[config.mk]
export PLATFORM = ihp-sg13g2
export DESIGN_NAME = aes_axis_block_packer
export DESIGN_NICKNAME = d
export VERILOG_FILES = /design/src/rtl/aes_axis_block_packer.sv
export SDC_FILE = /design/constraint.sdc
export NUM_CORES = 1
export LEC_CHECK = 0
export BUFFER_PORTS_ARGS = -buffer_cell sg13g2_buf_2
export CAP_MARGIN = 20
export CORE_MARGIN = 17
export CORE_UTILIZATION = 33
export CTS_CLUSTER_SIZE = 4
export DETAILED_ROUTE_END_ITERATION = 16
export PLACE_DENSITY_LB_ADDON = 0.08
export SLEW_MARGIN = 20
export SYNTH_ARGS = -nofsm -noshare
export SYNTH_HDL_FRONTEND = slang
export SYNTH_SLANG_ARGS = --single-unit
[constraint.sdc]
create_clock -name clk_i -period 1.9 [get_ports clk_i]
set_input_delay 0.285 -clock clk_i [delete_from_list [all_inputs] [get_ports clk_i]]
set_output_delay 0.285 -clock clk_i [all_outputs]
set_load 0.005 [all_outputs]
[src/rtl/aes_axis_block_packer.sv]
// -----------------------------------------------------------------------------
// aes_axis_block_packer
//
// Packs an AXI-Stream byte-oriented input into fixed-size cipher blocks.
// Beats are placed MSB-first: beat k of a block occupies
// bits [BLOCK_W-1-k*IN_W -: IN_W]. A message ending part-way through a block
// is padded with zeros (PAD_MODE=0) or PKCS#7 bytes (PAD_MODE=1). With PKCS#7,
// a message that ends exactly on a block boundary is followed by one extra
// block in which every byte equals BLOCK_W/8.
//
// Parameters
//   IN_W     input beat width in bits (multiple of 8, divides BLOCK_W)
//   BLOCK_W  output block width in bits
//   PAD_MODE 0 = zero padding, 1 = PKCS#7 padding
//
// Ports
//   clk_i          clock, all logic on its rising edge
//   rst_i          synchronous active-high reset
//   axis_tdata_i   input beat data
//   axis_tvalid_i  input beat valid
//   axis_tready_o  input beat accepted when high together with axis_tvalid_i
//   axis_tlast_i   input beat is the final beat of a message
//   blk_data_o     assembled block
//   blk_valid_o    blk_data_o holds a block
//   blk_ready_i    downstream accepts the block when high with blk_valid_o
//   blk_last_o     block is the final block of a message
//   blk_cnt_o      blocks handed off since reset (wraps)
// -----------------------------------------------------------------------------
module aes_axis_block_packer #(
  parameter int IN_W     = 8,
  parameter int BLOCK_W  = 128,
  parameter int PAD_MODE = 1
) (
  input  logic               clk_i,
  input  logic               rst_i,
  input  logic [IN_W-1:0]    axis_tdata_i,
  input  logic               axis_tvalid_i,
  output logic               axis_tready_o,
  input  logic               axis_tlast_i,
  output logic [BLOCK_W-1:0] blk_data_o,
  output logic               blk_valid_o,
  input  logic               blk_ready_i,
  output logic               blk_last_o,
  output logic [31:0]        blk_cnt_o
);

  localparam int N              = BLOCK_W / IN_W;
  localparam int CNT_W          = (N > 1) ? $clog2(N) : 1;
  localparam int BYTES_PER_BEAT = IN_W / 8;
  localparam int BLOCK_BYTES    = BLOCK_W / 8;

  localparam logic [CNT_W-1:0]   LAST_SLOT = CNT_W'(N - 1);
  // Stand-alone PKCS#7 block: every byte carries the block length in bytes.
  localparam logic [BLOCK_W-1:0] PAD_BLOCK = {BLOCK_BYTES{8'(BLOCK_BYTES)}};

  typedef enum logic [1:0] {
    ST_FILL,
    ST_HOLD,
    ST_PAD
  } state_t;

  state_t state_q, state_d;

  logic [CNT_W-1:0]   cnt_q;
  logic [BLOCK_W-1:0] buf_q, buf_d;
  logic               last_q;
  logic               pad_pend_q;
  logic [31:0]        blk_cnt_q;

  logic               beat_acc;
  logic               beat_done;
  logic               full_slot;
  logic               blk_hs;
  logic [7:0]         pad_byte;
  logic [IN_W-1:0]    pad_beat;

  assign full_slot = (cnt_q == LAST_SLOT);
  assign beat_acc  = axis_tready_o & axis_tvalid_i;
  assign beat_done = beat_acc & (full_slot | axis_tlast_i);
  assign blk_hs    = blk_valid_o & blk_ready_i;
  assign blk_cnt_o = blk_cnt_q;

  // Pad byte for a short final block: number of bytes left unfilled after
  // the current slot. Only meaningful when the current beat carries tlast.
  // NOTE: every signal assigned in always_comb gets a default first so that
  // no path leaves it unassigned, which would otherwise infer a latch.
  always_comb begin
    pad_byte = '0;
    if (PAD_MODE == 1) begin
      pad_byte = 8'((N - 1 - int'(cnt_q)) * BYTES_PER_BEAT);
    end
  end

  assign pad_beat = {BYTES_PER_BEAT{pad_byte}};

  // Write the accepted beat into its slot. On tlast, also overwrite every
  // later slot with padding so stale bytes of an earlier block never leak.
  // NOTE: combinational blocks use blocking '=' so later statements see the
  // updated value; registers below use non-blocking '<=' to avoid races.
  always_comb begin
    buf_d = buf_q;
    if (beat_acc) begin
      for (int j = 0; j < N; j++) begin
        if (j == int'(cnt_q)) begin
          buf_d[BLOCK_W-1-j*IN_W -: IN_W] = axis_tdata_i;
        end else if (axis_tlast_i && (j > int'(cnt_q))) begin
          buf_d[BLOCK_W-1-j*IN_W -: IN_W] = pad_beat;
        end
      end
    end
  end

  // ---------------------------------------------------------------------------
  // FSM: state register
  // ---------------------------------------------------------------------------
  always_ff @(posedge clk_i) begin
    if (rst_i) begin
      state_q <= ST_FILL;
    end else begin
      state_q <= state_d;
    end
  end

  // ---------------------------------------------------------------------------
  // FSM: next-state logic
  // ---------------------------------------------------------------------------
  always_comb begin
    state_d = state_q;
    unique case (state_q)
      ST_FILL: if (beat_done) state_d = ST_HOLD;
      ST_HOLD: if (blk_hs)    state_d = pad_pend_q ? ST_PAD : ST_FILL;
      ST_PAD:  if (blk_hs)    state_d = ST_FILL;
      default:                state_d = ST_FILL;
    endcase
  end

  // ---------------------------------------------------------------------------
  // FSM: outputs
  // ---------------------------------------------------------------------------
  always_comb begin
    axis_tready_o = 1'b0;
    blk_valid_o   = 1'b0;
    blk_last_o    = 1'b0;
    blk_data_o    = buf_q;
    unique case (state_q)
      // Gate with rst_i so no beat is taken during the reset cycle.
      ST_FILL: axis_tready_o = ~rst_i;
      ST_HOLD: begin
        blk_valid_o = 1'b1;
        blk_last_o  = last_q;
      end
      ST_PAD: begin
        blk_valid_o = 1'b1;
        blk_last_o  = 1'b1;
        blk_data_o  = PAD_BLOCK;
      end
      default: ;
    endcase
  end

  // ---------------------------------------------------------------------------
  // Datapath: slot counter, block buffer, per-block flags, handoff counter
  // ---------------------------------------------------------------------------
  // NOTE: the block buffer is reset on purpose: blk_data_o must read zero
  // after reset. Storage that is never observed before being written would
  // normally be left without reset.
  always_ff @(posedge clk_i) begin
    if (rst_i) begin
      cnt_q      <= '0;
      buf_q      <= '0;
      last_q     <= 1'b0;
      pad_pend_q <= 1'b0;
      blk_cnt_q  <= '0;
    end else begin
      buf_q <= buf_d;

      if (beat_acc) begin
        if (beat_done) begin
          // A full final block under PKCS#7 is not the last one: the
          // stand-alone pad block follows it.
          last_q     <= axis_tlast_i & ~(full_slot & (PAD_MODE == 1));
          pad_pend_q <= axis_tlast_i & full_slot & (PAD_MODE == 1);
        end else begin
          cnt_q <= cnt_q + 1'b1;
        end
      end

      if (blk_hs) begin
        blk_cnt_q <= blk_cnt_q + 32'd1;
        if (state_q == ST_HOLD) cnt_q      <= '0;
        if (state_q == ST_PAD)  pad_pend_q <= 1'b0;
      end
    end
  end

endmodule
# [Yosys cells after proc, flatten, opt, wreduce, memory -nomap -nowiden]
# Cells that the tools add are included.
[totals] reg_bits=168 latchBits=0 ramBits=0 mem_bits_ro=0 in_bits=13 mem_count=0
[op_classes] n_addsub=3 mul=0 div_mod_pow=0 magnitude_cmp=15 n_eq_ne=21 shifts=0 n_mux=47 bitwise=8 reduce_logical=51
[ops] operator="$mux 8" count=30
[ops] operator="$mux 128" count=1
[ops] operator="$reduce_and 2->1" count=17
[ops] operator="$add 32x1->32 const B" count=1
[ops] operator="$eq 4x4->1 const A" count=8
[ops] operator="$gt 4x4->1 const A" count=8
[ops] operator="$reduce_bool 2->1" count=15
[ops] operator="$eq 3x4->1 const A" count=4
[ops] operator="$gt 3x4->1 const A" count=4
[ops] operator="$mux 4" count=4
[ops] operator="$logic_and 1x1->1" count=15
[ops] operator="$eq 2x4->1 const A" count=2
[ops] operator="$gt 2x4->1 const A" count=2
[ops] operator="$mux 2" count=4
[ops] operator="$mux 1" count=6
[ops] operator="$ne 2x2->1 const B" count=3
[ops] operator="$pmux 2 s3" count=1
[ops] operator="$and 1x1->1" count=5
[ops] operator="$sub 4x4->5 const A" count=1
[ops] operator="$add 4x1->4 const B" count=1
[ops] operator="$eq 1x4->1 const A" count=1
[ops] operator="$eq 4x4->1 const B" count=1
[ops] operator="$gt 1x4->1 const A" count=1
[ops] operator="$logic_not 4->1" count=1
[ops] operator="8 further kinds" count=9

# [Longest topological paths before layout]
# Gate-level depths: netlist (run 1).
[depth] ltp_word=8 ltp_mapped=9 depth_no_buf=5

# [Worst setup path after synthesis (run 1)]
# Ideal clock, no wire load.
[synth_timing] path_type="input to register" from="input rst_i" to="register buf_q[104]" setup_time_ps=126 t_arrival_ps=1104 t_required_ps=1774 slack_ps=669 stages=8 n_path_buf=3 path_cell_list="buf_4 > nor3_2 > nand3_1 > buf_4 > or2_1 > buf_2 > or3_1 > a21oi_1"
[synth_between] elab_chain_len=4
[synth_rtl] item="from (decl)" line="35" rtl="input logic rst_i,"
[synth_rtl] item="$not 1->1" line="147" rtl="ST_FILL: axis_tready_o = ~rst_i;"
[synth_rtl] item="$mux 1" line="145" rtl="unique case (state_q)"
[synth_rtl] item="via axis_tready_o" line="38" rtl="output logic axis_tready_o,"
[synth_rtl] item="$and 1x1->1" line="78" rtl="assign beat_acc = axis_tready_o & axis_tvalid_i;"
[synth_rtl] item="$reduce_and 2->1 (no line)"
[synth_rtl] item="to (signal assigned)" line="175" rtl="buf_q <= buf_d;"
[synth_rtl] item="to (decl)" line="65" rtl="logic [BLOCK_W-1:0] buf_q, buf_d;"
# The timed path passes the listed nets, and every way through them passes these cells.
# A chain may end at the register's enable or synchronous reset.

# [Worst setup path after layout (run 1)]
[layout_timing] from="register blk_cnt_q[18] (netlist: blk_cnt_o[18])" to="register blk_cnt_q[27] (netlist: blk_cnt_o[27])"
[layout_between] elab_chain_len=1
[layout_rtl] item="from (decl)" line="68" rtl="logic [31:0] blk_cnt_q;"
[layout_rtl] item="from (signal assigned)" line="189" rtl="blk_cnt_q <= blk_cnt_q + 32'd1;"
[layout_rtl] item="$add 32x1->32" line="189"
# Every way passes these cells.

==> results of run 1 <==
## cell usage in the layout, fill, tap and decap left out, types with 26 or more instances in the layout
cell      netlist  routed
a21oi_1        72      72
nor3_1         34      34
nand2_1        91      91
buf_2          18     183
and2_1        122     122
nor2_1        125     125
nand2b_1       37      36
buf_1          62     103
o21ai_1        44      44
nor2b_1        26      26
tiehi           1     168
a22oi_1        58      58
buf_8           3      33
nand3_1        29      29
dfrbpq_1      168     168
## registers in the layout, indices dropped and copies added, names as in the netlist
name,flops
blk_cnt_o,32
buf_q,128
cnt_q,4
last_q,1
pad_pend_q,1
state_q,2
## what timing repair did
item                                    CTS  global route
hold buffers                              0             0
endpoints found under the setup margin    0             5
gates resized for setup                   0             1
endpoints found under the hold margin     0             0
## through the flow
stage	instances	instance area (µm²)	setup slack [ps]	power, mW	util, %
after floorplan	1189	17300	669	5.21	-
after global placement	1384	18900	265	5.37	39.8
after detailed placement	1384	18900	239	5.38	39.8
after CTS	1441	20500	93.9	9.10	43.1
after global routing	1441	20500	44.5	9.32	43.1
final	1441	20500	231	9.03	43.1
## how the worst min path moves through the flow
stage,start,depth (start not counted),slack (ps),to
after global routing,rst_i,2,60,blk_cnt_o[2]
final,rst_i,2,90,blk_cnt_o[2]
after detailed placement,buf_q[27],2,290,buf_q[27]
after global placement,buf_q[8],2,290,buf_q[8]
after CTS,rst_i,2,50,blk_cnt_o[2]
after floorplan,last_q,2,260,last_q
## Yosys cell counts, drive strengths merged
library cell    n  area, µm²
and3            5       63.5
nor2          129        951
xor2           21        305
dfrbpq        168       8230
mux2            2       36.3
tiehi           1       7.26
xnor2           4       58.1
a21o           17        216
and4            2       29.0
nor2b          27        249
or3            10        129
a22oi          58        629
and2          122       1110
inv            13       72.6
a221oi          2       29.0
a21oi          76        711
nand2          94        693
or2             5       45.4
nand3          29        263
nor4            5       87.1
buf            92        815
nor3           42        439
nand4          16        174
nand2b         38        350
o21ai          44        399
## report_power, final
part	switching (mW)	internal, mW
logic	0.258	0.143
registers	0.0365	4.89
clock network	1.19	2.51
## layer usage
layer	vias up	GRT usage [%]	wire, µm
Metal5	-	0	38
Metal4	2	0.0665	946
Metal3	128	14.0	19500
Metal2	3531	18.2	19100
Metal1	4228	-	-
## kinds of logic after synthesis
| logic type | after synthesis | share of synthesized area, % |
|---|---|---|
| other | 1 | 0.0451 |
| AO/OA/AOI/OAI | 197 | 12.3 |
| XOR/XNOR | 25 | 2.26 |
| flip-flops | 168 | 51.2 |
| buffers and inverters | 105 | 5.51 |
| multiplexers | 2 | 0.226 |
| AND/OR/NAND/NOR | 524 | 28.5 |
## area by class of cell
class | count | area, µm² | share of cell area, %
Multi-Input combinational cell | 748 | 6970 | 34.1
Sequential cell | 168 | 8230 | 40.2
Inverter | 13 | 72.6 | 0.355
Clock buffer | 49 | 1500 | 7.35
Timing Repair Buffer | 287 | 2420 | 11.8
Tie cell | 168 | 1220 | 5.96
Clock inverter | 8 | 43.5 | 0.213
==> results.yml, run 1 <==
status:
  status: "complete, but fails checks"
  violations: "max-fanout violations"
critical_path:
  crit_family: "simple AND/OR/NAND/NOR gates"
  crit_arrival_ps: 1920
  r2r_cells: 6
  cp.required_ps: 2150
  endpoint_kind: "flop"
  startpoint: "blk_cnt_o[18]"
  crit_chain: "nand4_1 > nor4_2 > nand3_1 > buf_1 > or3_1 > a21oi_2"
  critPathKind: "flop to flop"
  startpoint_type: "flop"
  worstPathMaxFanout: 8
  r2r_end: "blk_cnt_o[27]"
  r2r-start: "blk_cnt_o[18]"
  rrSetupSlack_ps: 230
  crit_path_end: "blk_cnt_o[27]"
  worst-path-stages: 6
  worst-path-buf-inv: 1
  slowest_stage: "nand3_1"
  max_stage_delay_ps: 360
routing:
  dr.pass1.iters: 4
  drc: 0
  drt_iter0_markers: 392
  routed_via_density: 5.47
  ant_nets: 0
  post_drt_wl_per_cell_um: 27.5
  wl_um: 39600
  routed-via-count: 7889
power:
  power_density_nw_per_um2: 441
  p_leak_nw: 1780
  peakVddDrop_mv: 6.17
sta:
  finalSetupViolCount: 0
  worst_pin_slew_ps: 352
  max_freq_mhz: 599
  drv_fanout: 1
  period_needed_ps: 1670
  finalClockSkew_ps: 4.68
  rsz0062_at_grt: "no"
  final.period_utilization_pct: 87.9
  whs_ps: 93.2
  slew_viol_final: 0
  tns_ps: 0
  hold_viol_final: 0
  slew_headroom_pct: 86.0
die:
  die_area_um2: 64900
  fp-row-count: 57
  dieHeight_um: 255
  core_um2: 47500
  well_tap_count: 0
  die_w_um: 255
  pin_count: 176
  start_util_pct: 33.9
placed_design:
  place_congestion: 0.516
  port_buffers: 175
  dpl.hpwl_um: 31300
global_routing:
  grt_pass1_wl_um: 59400
  grt-ovfl-total: 0
  grt_max_degree: 17
  grt_use_total_pct: 7.99
  grt_antenna_before_repair: 0
  grt_pass1_vias: 8459
clocking:
  clk_pin_slew_ps: 30
  cts_buffer_depth: 3
  clkLatencyLatePin_ps: 370
  cts_setup_buffers: 0
  clkSinkCount: 168
  root_buffer: "buf_8"
  cts_tree: "built"
  htree_levels: 5
  cts_buffers: 49
synthesis:
  ys_seq_elements: 168
  synth_cells: 1022
  syn-cell-area_um2: 16100
  synth_warnings: 1
  ys_seq_area_share_pct: 51.2
  synthDistinctLibCells: 37
  syn_area_per_cell_um2: 15.7
run:
  drv_cap: 0
hold_path:
  hold_path_class: "primary input to flop"
finish:
  nets: 1448
  area_growth_pct: 27.2
  diodes: 0
  final_layout_size_suffix_gt1_share_pct: 18.0
  fill_cells: 2993
No activity file was read; power rests on OpenSTA's default activity.
==> run 2, diff against run 1 <==
--- a/config.mk
+++ b/config.mk
@@ -11,6 +11,7 @@
 export CORE_UTILIZATION = 33
 export CTS_CLUSTER_SIZE = 4
 export DETAILED_ROUTE_END_ITERATION = 16
+export MAX_ROUTING_LAYER = Metal4
 export PLACE_DENSITY_LB_ADDON = 0.08
 export SLEW_MARGIN = 20
 export SYNTH_ARGS = -nofsm -noshare
==> results.yml, run 2 (same netlist as run 1, synthesis figures left out) <==
status:
  status: "complete, but fails checks"
  violations: "max-fanout violations"
die:
  core_um2: 47500
  start_util_pct: 33.9
  die_area_um2: 64900
  well_tap_count: 0
  pin_count: 176
  die_w_um: 255
  dieHeight_um: 255
  fp-row-count: 57
critical_path:
  critPathKind: "flop to output port"
  max_stage_delay_ps: 220
  worstPathMaxFanout: 8
  crit_arrival_ps: 1390
  crit_family: "buffers and inverters"
  cp.required_ps: 1620
  startpoint_type: "flop"
  cpMostUsedCell: "buf_1"
  r2r_cells: 6
  worst-path-stages: 6
  endpoint_kind: "output port"
  slowest_stage: "dfrbpq_1"
  crit_chain: "nand2b_2 > buf_1 > buf_1 > buf_1 > and2_1 > buf_2"
  worst-path-buf-inv: 4
sta:
  slew_viol_final: 0
  worst_pin_slew_ps: 349
  hold_viol_final: 0
  tns_ps: 0
  drv_fanout: 1
  final.period_utilization_pct: 88.1
  whs_ps: 94.0
  period_needed_ps: 1670
  finalClockSkew_ps: 5.78
  finalSetupViolCount: 0
  rsz0062_at_grt: "no"
  layout_setup_ws_ps: 226
  slew_headroom_pct: 86.1
  max_freq_mhz: 597
finish:
  area_growth_pct: 27.2
  diodes: 0
  final_util_pct: 43.1
  layout_common_cells: "buf_2, dfrbpq_1, tiehi, nor2_1, and2_1"
  largest_reg_flops: 128
  nets: 1448
  layout_commonest_cell: "buf_2"
  final_cells: 1441
  design_area_um2: 20500
  largest_register: "buf_q"
  final_layout_size_suffix_gt1_share_pct: 18.0
clocking:
  clkLatencyLatePin_ps: 370
  root_buffer: "buf_8"
  clkSinkCount: 168
  clk_pin_slew_ps: 30
  ctsResizeCount: 0
  cts_tree: "built"
  hold_buffers: 0
  cts_setup_buffers: 0
  htree_levels: 5
  cts_buffer_depth: 3
  cts_buffers: 49
placed_design:
  port_buffers: 175
  dpl_worst_slack_ps: 239
  dpl.hpwl_um: 31300
  dpl-instance-area_um2: 18900
  dp.cells: 1384
  place_congestion: 0.641
routing:
  dr.pass1.iters: 4
  drt_iter0_markers: 355
  ant_nets: 0
  post_drt_wl_per_cell_um: 27.5
  wl_um: 39700
  routed_via_density: 5.50
  drc: 0
  routed-via-count: 7919
global_routing:
  grt_antenna_before_repair: 0
  grt_pass1_wl_um: 59500
  grt_pass1_vias: 8505
  grt-ovfl-total: 0
  grt_use_total_pct: 11.0
  grt_max_degree: 17
hold_path:
  hold_depth: 2
  hold_path_class: "primary input to flop"
run:
  drv_cap: 0
power:
  power_density_nw_per_um2: 441
  p_total_mw: 9.03
  p_leak_nw: 1780
  peakVddDrop_mv: 6.23
## run 2: cell counts in the layout (fill, tap and decap cells not counted)
Identical to the previous run, type by type.
## run 2: worst register-to-register path, delay by kind of cell (launching register included)
kind | cells | stage delay, ps
compound gates | 1 | 60
buf+inv | 1 | 180
flops | 1 | 240
simple gates | 4 | 1060
## run 2: metal layers
metal   global-route usage, %  vias to the layer above  wire length [µm]
Metal4                 0.0732                        0              1000
Metal3                   14.0                      145             19500
Metal2                   18.3                     3549             19100
Metal5                      -                        -                 0
Metal1                      -                     4225                 -
## run 2: path summary, 6_finish.rpt
path                          to  slack [ps]     startpoint
setup / recovery  blk_data_o[72]         230     state_q[0]
hold reg to reg        buf_q[99]         300      buf_q[99]
hold / removal      blk_cnt_o[2]          90          rst_i
setup reg to reg   blk_cnt_o[27]         240  blk_cnt_o[18]
## run 2: cell type report
| cell class | count | area [µm²] |
|---|---|---|
| Clock buffer | 49 | 1500 |
| Clock inverter | 8 | 43.5 |
| Fill cell | 2993 | 27000 |
| Inverter | 13 | 72.6 |
| Multi-Input combinational cell | 748 | 6970 |
| Sequential cell | 168 | 8230 |
| Tie cell | 168 | 1220 |
| Timing Repair Buffer | 287 | 2420 |
## run 2: power breakdown
part           internal, mW  switching (mW)
combinational         0.143           0.259
sequential             4.89          0.0366
clock                  2.51            1.19
total                  7.55            1.49
